`config.mk`:
```
export PLATFORM = ihp-sg13g2
export DESIGN_NAME = dc_offset_remover
export DESIGN_NICKNAME = d
export VERILOG_FILES = /design/src/rtl/dc_offset_remover.sv
export SDC_FILE = /design/constraint.sdc
export NUM_CORES = 1
export LEC_CHECK = 0
export ABC_AREA = 1
export BUFFER_PORTS_ARGS = -buffer_cell sg13g2_buf_2
export CAP_MARGIN = 40
export CORE_MARGIN = 20
export CORE_UTILIZATION = 63
export DETAILED_ROUTE_END_ITERATION = 16
export PLACE_DENSITY = 0.95
export RECOVER_POWER = 100
export SLEW_MARGIN = 20
export SYNTH_ARGS = -nofsm -noshare
export SYNTH_HDL_FRONTEND = slang
export SYNTH_SLANG_ARGS = --single-unit
```
`constraint.sdc`:
```
create_clock -name clk -period 4.7 [get_ports clk]
set_input_delay 0.47 -clock clk [delete_from_list [all_inputs] [get_ports clk]]
set_output_delay 0.47 -clock clk [all_outputs]
set_load 0.05 [all_outputs]
```
`src/rtl/dc_offset_remover.sv`:
```
// DC offset remover: estimates the mean of each 2^LOG2_BLOCK-sample block and
// subtracts it from the incoming offset-binary stream, producing signed samples.
module dc_offset_remover #(
    parameter int DATA_WIDTH = 12,
    parameter int LOG2_BLOCK = 10
) (
    input  logic                  clk,
    input  logic                  areset,
    input  logic                  adc_valid,
    input  logic [DATA_WIDTH-1:0] adc_data,
    input  logic                  clear,
    output logic [DATA_WIDTH-1:0] data_out,
    output logic                  out_valid,
    output logic                  en,
    output logic [DATA_WIDTH-1:0] dc_level
);

    localparam int ACC_W = DATA_WIDTH + LOG2_BLOCK;

    typedef enum logic {
        ACQUIRE,
        TRACK
    } state_t;

    state_t                state_q, state_d;
    logic [ACC_W-1:0]      acc_q, acc_d;
    logic [LOG2_BLOCK-1:0] cnt_q, cnt_d;
    logic [DATA_WIDTH-1:0] dc_level_q, dc_level_d;
    logic [DATA_WIDTH-1:0] data_out_q, data_out_d;
    logic                  out_valid_q, out_valid_d;
    logic                  en_q, en_d;

    logic [ACC_W-1:0]      sum;
    logic [DATA_WIDTH:0]   diff;

    always_comb begin
        state_d     = state_q;
        acc_d       = acc_q;
        cnt_d       = cnt_q;
        dc_level_d  = dc_level_q;
        data_out_d  = data_out_q;
        out_valid_d = 1'b0;
        en_d        = en_q;
        sum         = acc_q + {{LOG2_BLOCK{1'b0}}, adc_data};
        diff        = {1'b0, adc_data} - {1'b0, dc_level_q};

        if (clear) begin
            state_d    = ACQUIRE;
            acc_d      = '0;
            cnt_d      = '0;
            dc_level_d = '0;
            data_out_d = '0;
            en_d       = 1'b0;
        end else if (adc_valid) begin
            if (cnt_q == '1) begin
                dc_level_d = sum[ACC_W-1:LOG2_BLOCK];
                acc_d      = '0;
                cnt_d      = '0;
                if (state_q == ACQUIRE) begin
                    state_d = TRACK;
                    en_d    = 1'b1;
                end
            end else begin
                acc_d = sum;
                cnt_d = cnt_q + {{(LOG2_BLOCK-1){1'b0}}, 1'b1};
            end

            // Correction uses the mean registered before this cycle, so the
            // block-completing sample still sees the old estimate.
            if (state_q == TRACK) begin
                out_valid_d = 1'b1;
                if (diff[DATA_WIDTH] != diff[DATA_WIDTH-1]) begin
                    data_out_d = diff[DATA_WIDTH] ? {1'b1, {(DATA_WIDTH-1){1'b0}}}
                                                  : {1'b0, {(DATA_WIDTH-1){1'b1}}};
                end else begin
                    data_out_d = diff[DATA_WIDTH-1:0];
                end
            end
        end
    end

    always_ff @(posedge clk or posedge areset) begin
        if (areset) begin
            state_q     <= ACQUIRE;
            acc_q       <= '0;
            cnt_q       <= '0;
            dc_level_q  <= '0;
            data_out_q  <= '0;
            out_valid_q <= 1'b0;
            en_q        <= 1'b0;
        end else begin
            state_q     <= state_d;
            acc_q       <= acc_d;
            cnt_q       <= cnt_d;
            dc_level_q  <= dc_level_d;
            data_out_q  <= data_out_d;
            out_valid_q <= out_valid_d;
            en_q        <= en_d;
        end
    end

    assign data_out  = data_out_q;
    assign out_valid = out_valid_q;
    assign en        = en_q;
    assign dc_level  = dc_level_q;

endmodule

```
==> qor.csv, run 1 <==
stage,metric,value,unit
floorplanning,die_area,19700,µm²
floorplanning,tapCellCount,0,
yosys,synth-main-ff-cell,dfrbpq_1,
yosys,yosys_warnings,1,
clocking,numCtsBuffers,17,
min_path,worstHoldPathType,reg -> reg,
worst_setup_path,crit_path_max_fanout,5,
clocking,root_buffer,buf_4,
worst_setup_path,cp.required,4.91,ns
sta,max_freq,395,MHz
worst_setup_path,ff2ff_path_depth,18,
detailed_routing,drt_iter0_drc,310,
place,hpwl,9800,µm
finish,drive_gt1_share,6.06,%
sta,period_share,53.8,%
sta,setup_violations,0,
clocking,insertion_delay,0.33,ns
finish,syn_to_final_growth,11.9,%
global_routing,grt_first_pass_wirelength,19600,µm
floorplanning,start_util,67.3,%
yosys,syn_area,6350,µm²
global_routing,first_global_vias,3192,
min_path,min_delay_path_depth,2,
sta,rsz0062_at_grt,no,
sta,skew,0.00665,ns
finish,antenna_cells,0,
detailed_routing,ant_nets,0,
yosys,syn-num-nets,487,
global_routing,grt_overflow,0,
detailed_routing,drt_pass1_iterations,4,
sta,drv_fanout,1,
power_and_ir_drop,power.internal,1110,µW
detailed_routing,vias,3388,
worst_setup_path,r2r_start,acc_q[0]$_DFFE_PP0P_,
global_routing,antenna_found_initial,0,
power_and_ir_drop,vdd_drop_max,1.68,mV
place,io_buffers,41,
clocking,cts_max_level,4,
yosys,synthDistinctLibCells,25,
min_path,min_from,data_out[0]$_DFFE_PP0P_,
yosys,synth_seq_area_share,45.5,%
detailed_routing,via_per_inst,6.22,
floorplanning,ios,42,
sta,hold_viol,0,
worst_setup_path,crit_arrival,2.74,ns
min_path,hold_end,data_out[0]$_DFFE_PP0P_,
floorplanning,die_width,140,µm
global_routing,grt_max_degree,17,
worst_setup_path,cp-start-kind,primary input,
detailed_routing,drc,0,
detailed_routing,postRouteWirelength,12400,µm
sta,drv_slew,0,
floorplanning,rows,25,
yosys,ys_ff_latch,59,
sta,worstMarginPinSlew,0.430,ns
power_and_ir_drop,p_comb_share,19.2,%
clocking,clock-sinks,59,
clocking,ctsHoldBuffers,0,
floorplanning,core_area,9430,µm²
worst_setup_path,crit_path_end_kind,flip-flop,
worst_setup_path,r2r_slack,2.26,ns
job,max_cap_violations,0,
detailed_routing,wl_per_cell,22.7,µm
clocking,post_cts_resized,0,
worst_setup_path,crit_type,in -> reg,
sta,relSlewSlack,82.8,%
power_and_ir_drop,pwr-share-seq,53.2,%
yosys,postSynthAreaPerCell,13.5,µm²
yosys,syn_inst,471,
power_and_ir_drop,power.leakage,0.187,µW
power_and_ir_drop,finalPower,1470,µW
clocking,cts_buffer_depth,2,
power_and_ir_drop,p_switching,360,µW
floorplanning,die_h,140,µm
sta,setup_tns,0,ns
clocking,cts_tree,built,
finish,final_nets,558,
global_routing,grt.total_usage,8.84,%
power_and_ir_drop,p_per_area,206,nW/µm²
power_and_ir_drop,p_sw_share,24.6,%
worst_setup_path,rr_endpoint,acc_q[21]$_DFFE_PP0P_,
status,violations,max-fanout violations,
place,globalplace.congestion,0.472,
clocking,path_clk_slew,0.03,ns
power_and_ir_drop,power_frac_clock,27.5,%
clocking,post-cts-setup-buffer-count,0,
status,outcome,"finished, violations left",
sta,period_minus_slack,2.53,ns
[per-layer routing]
layer	GRT usage (%)	vias to the layer above	wire (µm)
Metal1	-	1690	-
Metal2	24.0	1551	6750
Metal3	12.6	147	4920
Metal4	0	0	704
Metal5	0.146	-	0
[synthesized netlist by cell type, types with 2 or more instances]
cell type  count  area (µm²)
xnor2_1       22         319
a22oi_1        3        32.5
nand4_1        6        65.3
nand2_1      101         733
nand3b_1       7        88.9
nor2_1        56         406
a21oi_1       21         191
inv_1         62         337
a21o_1         2        25.4
buf_4          2        29.0
nor2b_1       12         109
nor2_2         4        43.5
nand2b_1      15         136
buf_1          8        58.1
nor3_1        20         181
dfrbpq_1      59        2890
nand3_1       25         227
o21ai_1       30         272
xor2_1         3        43.5
nand2_2        8        87.1
[cell type report]
cell class	instances	area, µm²
clock buffers	17	392
inverters	62	337
fillers	420	2330
multi-input cells	340	2980
clock inverters	5	27.2
flip-flops and latches	59	2890
repair buffers	62	474
[stage by stage]
| step | util (%) | hold WS [ns] | setup WS [ns] | cells | area, µm² |
|---|---|---|---|---|---|
| final | 75.3 | 0.296 | 2.17 | 545 | 7110 |
| after CTS | 76.4 | 0.289 | 2.64 | 545 | 7210 |
| after global routing | 75.3 | 0.314 | 1.98 | 545 | 7110 |
| after detailed placement | 71.9 | 0.285 | 2.30 | 523 | 6790 |
| after floorplan | - | 0.270 | 2.72 | 471 | 6350 |
| after global placement | 71.9 | 0.282 | 2.40 | 523 | 6790 |
[cell usage in the layout (no fill, tap or decap), types with 2 or more instances in the layout]
| cell | n |
|---|---|
| o21ai_1 | 30 |
| buf_2 | 13 |
| a21oi_1 | 21 |
| nand2_1 | 108 |
| buf_8 | 16 |
| nor2_1 | 60 |
| dfrbpq_1 | 59 |
| nand2b_1 | 15 |
| xnor2_1 | 22 |
| a21o_1 | 2 |
| nand3b_1 | 7 |
| inv_1 | 67 |
| xor2_1 | 3 |
| nor2b_1 | 12 |
| nand3_1 | 25 |
| nor3_1 | 20 |
| a22oi_1 | 3 |
| nand4_1 | 6 |
| buf_1 | 49 |
[sequential cells by signal, summed over array words and instances (netlist names)]
register,count
data_out,12
state_q,1
dc_level,12
en,1
out_valid,1
cnt_q,10
acc_q,22
[critical path: stages]
cell and delay (ns):
buf_1 0.12, nand2_1 0.14, nor2_1 0.18, nand2_2 0.08
nand2_1 0.07, nand2_1 0.07, nand2_1 0.07, nand3_1 0.08
nand2_1 0.08, nand2_1 0.08, nand2_1 0.06, nand2_1 0.07
nand3_1 0.07, nand4_1 0.21, nor4_1 0.40, nand3_1 0.27
nand2b_2 0.07, nand3_1 0.08, nand2_1 0.06
[power groups by stage]
stage | Sequential, µW | Clock (µW) | Combinational (µW)
after global routing | 785 | 430 | 309
after CTS | 781 | 409 | 293
final | 780 | 404 | 282
after global placement | 784 | 0 | 280
after floorplan | 832 | 0 | 163
after detailed placement | 787 | 0 | 290
[worst max-delay path by stage]
stage | startpoint | slack [ns] | end | cells after the start
4_1_cts | adc_data[0] | 2.64 | acc_q[21]$_DFFE_PP0P_ | 19
3_5_place_dp | adc_data[0] | 2.30 | acc_q[21]$_DFFE_PP0P_ | 19
3_3_place_gp | adc_data[0] | 2.40 | data_out[9]$_DFFE_PP0P_ | 21
5_1_grt | adc_data[0] | 1.98 | dc_level[11]$_DFFE_PP0P_ | 19
6_report | adc_data[0] | 2.17 | acc_q[21]$_DFFE_PP0P_ | 19
2_1_floorplan | adc_data[1] | 2.72 | acc_q[21]$_DFFE_PP0P_ | 18
[kinds of logic after synthesis]
family	synth area share, %
simple gates	33.7
xor+xnor	5.71
compound gates	8.43
flops	45.5
buf+inv	6.69
Power figures use the tool's default switching activity.
==> inputs of run 2 (changes only) <==
--- a/config.mk
+++ b/config.mk
@@ -5,13 +5,13 @@
 export SDC_FILE = /design/constraint.sdc
 export NUM_CORES = 1
 export LEC_CHECK = 0
-export ABC_AREA = 1
+export ABC_AREA = 0
 export BUFFER_PORTS_ARGS = -buffer_cell sg13g2_buf_2
 export CAP_MARGIN = 40
 export CORE_MARGIN = 20
-export CORE_UTILIZATION = 63
+export CORE_UTILIZATION = 60
 export DETAILED_ROUTE_END_ITERATION = 16
-export PLACE_DENSITY = 0.95
+export PLACE_DENSITY = 0.9
 export RECOVER_POWER = 100
 export SLEW_MARGIN = 20
 export SYNTH_ARGS = -nofsm -noshare
==> constraint.sdc (replaced) <==
create_clock -name clk -period 2.4 [get_ports clk]
set_input_delay 0.24 -clock clk [delete_from_list [all_inputs] [get_ports clk]]
set_output_delay 0.24 -clock clk [all_outputs]
set_load 0.05 [all_outputs]
==> run 2 against run 1 <==
  * The run still ends with max-fanout violations unresolved
  * Clock skew down 0.0027 ns
  * Cell count grew 3.5%
  * Synthesized area up 14%
  * Critical path type is now reg -> reg
  * Largest cell class unchanged
  * Via count increased by 10%
  * Global-route usage down 0.098 points
  * Register-to-register slack lost 2.0 ns
  * Sequential cell count unchanged
  * Sequential power is 86% higher
  * Sequential share of layout area shrank 3.6 points
==> qor.csv, run 2 <==
stage,metric,value,unit
finish,nFillCells,578,
worst_setup_path,ff2ff_path_depth,10,
sta,skew,0.00390,ns
yosys,synth_seq_area_share,40.0,%
worst_setup_path,cp_top_family,compound AO/OA/AOI/OAI gates,
clocking,cts_max_level,4,
floorplanning,die_area,22400,µm²
finish,multi_input_area,3850,µm²
detailed_routing,drt_iter0_drc,229,
yosys,synth.area.top_cells,"dfrbpq_1 40%, o21ai_1 7.5%, nor2_1 5.9%",
worst_setup_path,crit_path_max_fanout,8,
global_routing,grt_first_pass_wirelength,22100,µm
finish,finalNonFillerCells,564,
finish,largest_reg_flops,22,
place,hpwl,10600,µm
sta,hold_viol,0,
sta,rsz0062_at_grt,no,
worst_setup_path,cp_num_cells,10,
sta,drv_fanout,1,
finish,drive_gt1_share,6.38,%
sta,drv_slew,0,
clocking,cts_tree,built,
floorplanning,ios,42,
clocking,clock-sinks,59,
min_path,min_delay_path_depth,2,
clocking,post-cts-setup-buffer-count,0,
yosys,synthDistinctLibCells,36,
clocking,post_cts_resized,0,
clocking,cts_buffer_depth,2,
status,outcome,"finished, violations left",
place,io_buffers,41,
finish,layout_common_cells,"60 x o21ai_1, 59 x nor2_1, 59 x dfrbpq_1",
yosys,syn_inst,508,
yosys,yosys_warnings,1,
sta,setup_violations,0,
detailed_routing,wl_per_cell,24.3,µm
place,place_area,7440,µm²
floorplanning,die_width,150,µm
sta,max_freq,463,MHz
finish,final_common_cell,o21ai_1,
yosys,netlist_top_cells_count,"60 x o21ai_1, 59 x dfrbpq_1, 59 x nor2_1, 50 x nand2_1, 40 x a21oi_1",
finish,fin_area,7790,µm²
sta,setup_tns,0,ns
worst_setup_path,cp.required,2.59,ns
global_routing,grt_max_degree,17,
worst_setup_path,r2r_start,dc_level[0]$_DFFE_PP0P_,
place,globalplace.congestion,0.474,
floorplanning,tapCellCount,0,
detailed_routing,via_per_inst,6.61,
worst_setup_path,crit_arrival,2.35,ns
power_and_ir_drop,finalPower,2590,µW
yosys,yosysMostFrequentCell,o21ai_1,
worst_setup_path,path_buf_inv,0,
worst_setup_path,r2r_slack,0.24,ns
yosys,synth_top_area_share,40.0,%
sta,worstMarginPinSlew,0.365,ns
place,placedCellCount,542,
min_path,hold_end,dc_level[6]$_DFFE_PP0P_,
yosys,ys_ff_latch,59,
floorplanning,start_util,62.4,%
detailed_routing,drt_pass1_iterations,4,
global_routing,first_global_vias,3590,
global_routing,grt_overflow,0,
detailed_routing,drc,0,
detailed_routing,ant_nets,0,
floorplanning,core_area,11600,µm²
min_path,min_from,clear,
power_and_ir_drop,power.leakage,0.277,µW
finish,antenna_cells,0,
power_and_ir_drop,p_per_area,332,nW/µm²
yosys,yosysTopAreaCell,dfrbpq_1,
worst_setup_path,crit_chain,nor2b_1 > nand2b_1 > a22oi_1 > o21ai_1 > o21ai_1 > a221oi_1 > or2_1 > o21ai_1 > nand2_1 > o21ai_1,
sta,relSlewSlack,85.4,%
finish,syn_to_final_growth,7.78,%
finish,largest_register,acc_q,
yosys,syn_area,7230,µm²
worst_setup_path,crit_path_end_kind,flip-flop,
detailed_routing,vias,3729,
worst_setup_path,cp-start-kind,flip-flop,
sta,period_minus_slack,2.16,ns
finish,fin_util,67.3,%
job,max_cap_violations,0,
clocking,numCtsBuffers,17,
floorplanning,rows,28,
worst_setup_path,crit_type,reg -> reg,
clocking,path_clk_slew,0.03,ns
worst_setup_path,rr_endpoint,data_out[0]$_DFFE_PP0P_,
worst_setup_path,critPathMaxStageDelay,0.30,ns
min_path,worstHoldPathType,in -> reg,
status,violations,max-fanout violations,
clocking,ctsHoldBuffers,0,
global_routing,antenna_found_initial,0,
clocking,root_buffer,buf_4,
power_and_ir_drop,vdd_drop_max,4.49,mV
global_routing,grt.total_usage,8.74,%
yosys,synth-main-ff-cell,dfrbpq_1,
floorplanning,die_h,150,µm
yosys,postSynthAreaPerCell,14.2,µm²
finish,final_nets,577,
worst_setup_path,cp_common_cell,o21ai_1,
sta,period_share,89.9,%
worst_setup_path,cpMaxStageDelayCell,o21ai_1,
clocking,insertion_delay,0.33,ns
finish,seq_area,2890,µm²
detailed_routing,postRouteWirelength,13700,µm
yosys,syn-num-nets,524,
-- run 2: where the power goes --
part           switching [µW]  internal (µW)
Clock                     290            508
Combinational             202            139
Sequential               45.5           1410
Total                     538           2050
-- run 2: cell families after synthesis --
family / synth area share, %
AND/OR/NAND/NOR: 26.7
multiplexers: 0.251
buffers and inverters: 6.70
XOR/XNOR: 8.63
AO/OA/AOI/OAI: 17.8
flip-flops: 40.0
-- run 2: cell type report --
type	instances	area share [%]
inverters	22	1.54
repair buffers	68	6.63
flip-flops and latches	59	37.1
multi-input cells	393	49.4
clock buffers	17	5.03
clock inverters	5	0.349
-- run 2: metal layers --
layer	up-vias	track usage (%)	wire length [µm]
Metal4	2	0.251	705
Metal5	-	0	1
Metal2	1719	22.9	7150
Metal1	1877	-	-
Metal3	131	13.0	5830
-- run 2: worst max-delay path by stage --
stage / from / to / slack [ns]
final: dc_level[0]$_DFFE_PP0P_ / data_out[0]$_DFFE_PP0P_ / 0.24
after global routing: dc_level[0]$_DFFE_PP0P_ / data_out[8]$_DFFE_PP0P_ / 0.08
after CTS: acc_q[2]$_DFFE_PP0P_ / acc_q[15]$_DFFE_PP0P_ / 0.34
after detailed placement: adc_data[1] / acc_q[15]$_DFFE_PP0P_ / 0.23
after global placement: adc_data[1] / acc_q[15]$_DFFE_PP0P_ / 0.36
after floorplan: dc_level[1]$_DFFE_PP0P_ / data_out[1]$_DFFE_PP0P_ / 0.60
-- run 2: through the flow --
step                      setup slack, ns  hold slack [ns]
after floorplan                     0.600            0.273
after global placement              0.363            0.274
after detailed placement            0.234            0.277
after CTS                           0.343           0.0746
after global routing               0.0803            0.130
final                               0.242            0.147
==> inputs of run 3 (changes only) <==
--- a/config.mk
+++ b/config.mk
@@ -9,9 +9,10 @@
 export BUFFER_PORTS_ARGS = -buffer_cell sg13g2_buf_2
 export CAP_MARGIN = 40
 export CORE_MARGIN = 20
-export CORE_UTILIZATION = 60
+export CORE_UTILIZATION = 45
 export DETAILED_ROUTE_END_ITERATION = 16
-export PLACE_DENSITY = 0.9
+export HOLD_SLACK_MARGIN = 0.1
+export PLACE_DENSITY = 0.72
 export RECOVER_POWER = 100
 export SLEW_MARGIN = 20
 export SYNTH_ARGS = -nofsm -noshare
==> constraint.sdc (replaced) <==
create_clock -name clk -period 2.4 [get_ports clk]
set_input_delay 0.24 -clock clk [delete_from_list [all_inputs] [get_ports clk]]
set_output_delay 0.24 -clock clk [all_outputs]
set_load 0.02 [all_outputs]
==> run 3 against run 2 <==
  * The run still ends with max-fanout violations unresolved
  * Clock skew barely moved
  * Sequential power about the same
  * Design area is 0.47% higher
  * Total power is 0.29% higher
  * Utilization down 16 points
  * Maximum frequency is 3.8% higher
  * Non-clock buffer count grew 3
  * Hold slack gained 0.0028 ns
  * Register-to-register slack better by 0.08 ns
  * Critical endpoint is now data_out[6]$_DFFE_PP0P_
==> qor.csv, run 3 (same netlist as run 2, synthesis figures left out) <==
stage,metric,value,unit
finish,syn_to_final_growth,8.28,%
floorplanning,start_util,47.4,%
floorplanning,tapCellCount,0,
status,outcome,"finished, violations left",
place,globalplace.congestion,0.534,
power_and_ir_drop,pwr-share-seq,55.8,%
power_and_ir_drop,p_switching,543,µW
finish,multi_input_area,3850,µm²
worst_setup_path,crit_path_max_fanout,8,
min_path,worstHoldPathType,in -> reg,
clocking,root_buffer,buf_4,
sta,hold_viol,0,
place,hpwl,10800,µm
sta,period_share,86.6,%
finish,layout_common_cells,"60 x o21ai_1, 59 x nor2_1, 59 x dfrbpq_1",
clocking,path_clk_slew,0.03,ns
finish,drive_gt1_share,6.70,%
power_and_ir_drop,power_frac_clock,31.0,%
sta,worstMarginPinSlew,0.403,ns
sta,max_freq,481,MHz
job,max_cap_violations,0,
finish,seq_area,2890,µm²
sta,relSlewSlack,83.9,%
clocking,cts_buffer_depth,2,
power_and_ir_drop,power.leakage,0.499,µW
clocking,post-cts-setup-buffer-count,0,
floorplanning,core_area,15300,µm²
clocking,cts_tree,built,
floorplanning,rows,32,
power_and_ir_drop,p_sw_share,20.9,%
floorplanning,ios,42,
sta,drv_fanout,1,
finish,antenna_cells,0,
global_routing,first_global_vias,3716,
global_routing,grt.total_usage,7.03,%
power_and_ir_drop,p_per_area,332,nW/µm²
worst_setup_path,crit_path_end_kind,flip-flop,
sta,setup_violations,0,
worst_setup_path,cp-start-kind,flip-flop,
global_routing,grt_first_pass_wirelength,23000,µm
detailed_routing,wl_per_cell,24.7,µm
global_routing,grt_max_degree,17,
detailed_routing,drc,0,
clocking,cts_max_level,4,
clocking,post_cts_resized,0,
detailed_routing,via_per_inst,6.48,
clocking,ctsHoldBuffers,1,
global_routing,antenna_found_initial,0,
detailed_routing,ant_nets,0,
floorplanning,die_width,167,µm
finish,largest_reg_flops,22,
status,violations,max-fanout violations,
clocking,clock-sinks,59,
place,dpl_worst_slack,0.252,ns
worst_setup_path,cp.required,2.61,ns
finish,final_nets,580,
finish,nFillCells,898,
worst_setup_path,crit_arrival,2.28,ns
sta,fin_ws,0.322,ns
sta,rsz0062_at_grt,no,
sta,hold_ws,0.150,ns
clocking,insertion_delay,0.33,ns
floorplanning,die_h,167,µm
finish,largest_register,acc_q,
sta,drv_slew,0,
detailed_routing,postRouteWirelength,14000,µm
power_and_ir_drop,vdd_drop_max,9.38,mV
place,io_buffers,41,
worst_setup_path,crit_type,reg -> reg,
global_routing,grt_overflow,0,
power_and_ir_drop,finalPower,2600,µW
sta,skew,0.00399,ns
detailed_routing,drt_iter0_drc,233,
sta,setup_tns,0,ns
power_and_ir_drop,power.internal,2050,µW
power_and_ir_drop,p_comb_share,13.2,%
sta,period_minus_slack,2.08,ns
detailed_routing,drt_pass1_iterations,4,
floorplanning,die_area,27800,µm²
finish,final_common_cell,o21ai_1,
detailed_routing,vias,3673,
clocking,numCtsBuffers,17,
## run 3: cell types whose count changed in the layout (fill, tap and decap cells not counted)
cell	change
nand2_2	+1
buf_2	+1
dlygate4sd3_1	+1
buf_1	+1
nand2_1	-1
## run 3: layout make-up
class | count | share of cell area (%)
Multi-Input combinational cell | 393 | 49.2
Sequential cell | 59 | 36.9
Timing Repair Buffer | 71 | 7.02
Clock buffer | 17 | 5.00
Inverter | 22 | 1.53
Clock inverter | 5 | 0.348
## run 3: path summary, 6_finish.rpt
kind	end	slack [ns]	cells after the start	from
max in group asynchronous	acc_q[0]$_DFFE_PP0P_	1.57	4	areset
worst min register to register	data_out[8]$_DFFE_PP0P_	0.28	2	data_out[8]$_DFFE_PP0P_
worst max register to register	data_out[6]$_DFFE_PP0P_	0.32	10	dc_level[0]$_DFFE_PP0P_
worst min-delay path	cnt_q[0]$_DFFE_PP0P_	0.15	3	adc_valid
worst max-delay path	data_out[6]$_DFFE_PP0P_	0.32	10	dc_level[0]$_DFFE_PP0P_
min in group asynchronous	acc_q[9]$_DFFE_PP0P_	0.27	2	areset
## run 3: power groups by stage
stage               Combinational [µW]  Sequential [µW]  Clock (µW)
finish                             342             1450         806
global route                       379             1450         865
CTS                                341             1450         819
detailed placement                 338             1460           0
global placement                   330             1460           0
floorplan                          300             1440           0
## run 3: worst max-delay path: stages (launching register included)
cell and delay, ns:
dfrbpq_1 0.21, nor2b_1 0.14, nand2b_1 0.12, a22oi_1 0.17, o21ai_1 0.13, o21ai_1 0.27
a221oi_1 0.17, or2_1 0.15, o21ai_1 0.33, nand2_2 0.15, o21ai_1 0.11
## run 3: routing by layer
layer / track usage, % / routed length, µm / share of wire [%] / vias up
Metal1: - / - / - / 1885
Metal2: 17.1 / 7010 / 50 / 1670
Metal3: 11.5 / 6400 / 46 / 115
Metal4: 0.113 / 582 / 4.2 / 3
Metal5: 0 / 20 / 0.14 / -
## run 3: per-stage QoR
step	std cells	area (µm²)	utilization (%)
2_1_floorplan	508	7230	-
3_3_place_gp	544	7450	48.8
3_5_place_dp	544	7450	48.8
4_1_cts	567	7890	51.6
5_1_grt	567	7830	51.3
6_report	567	7830	51.3
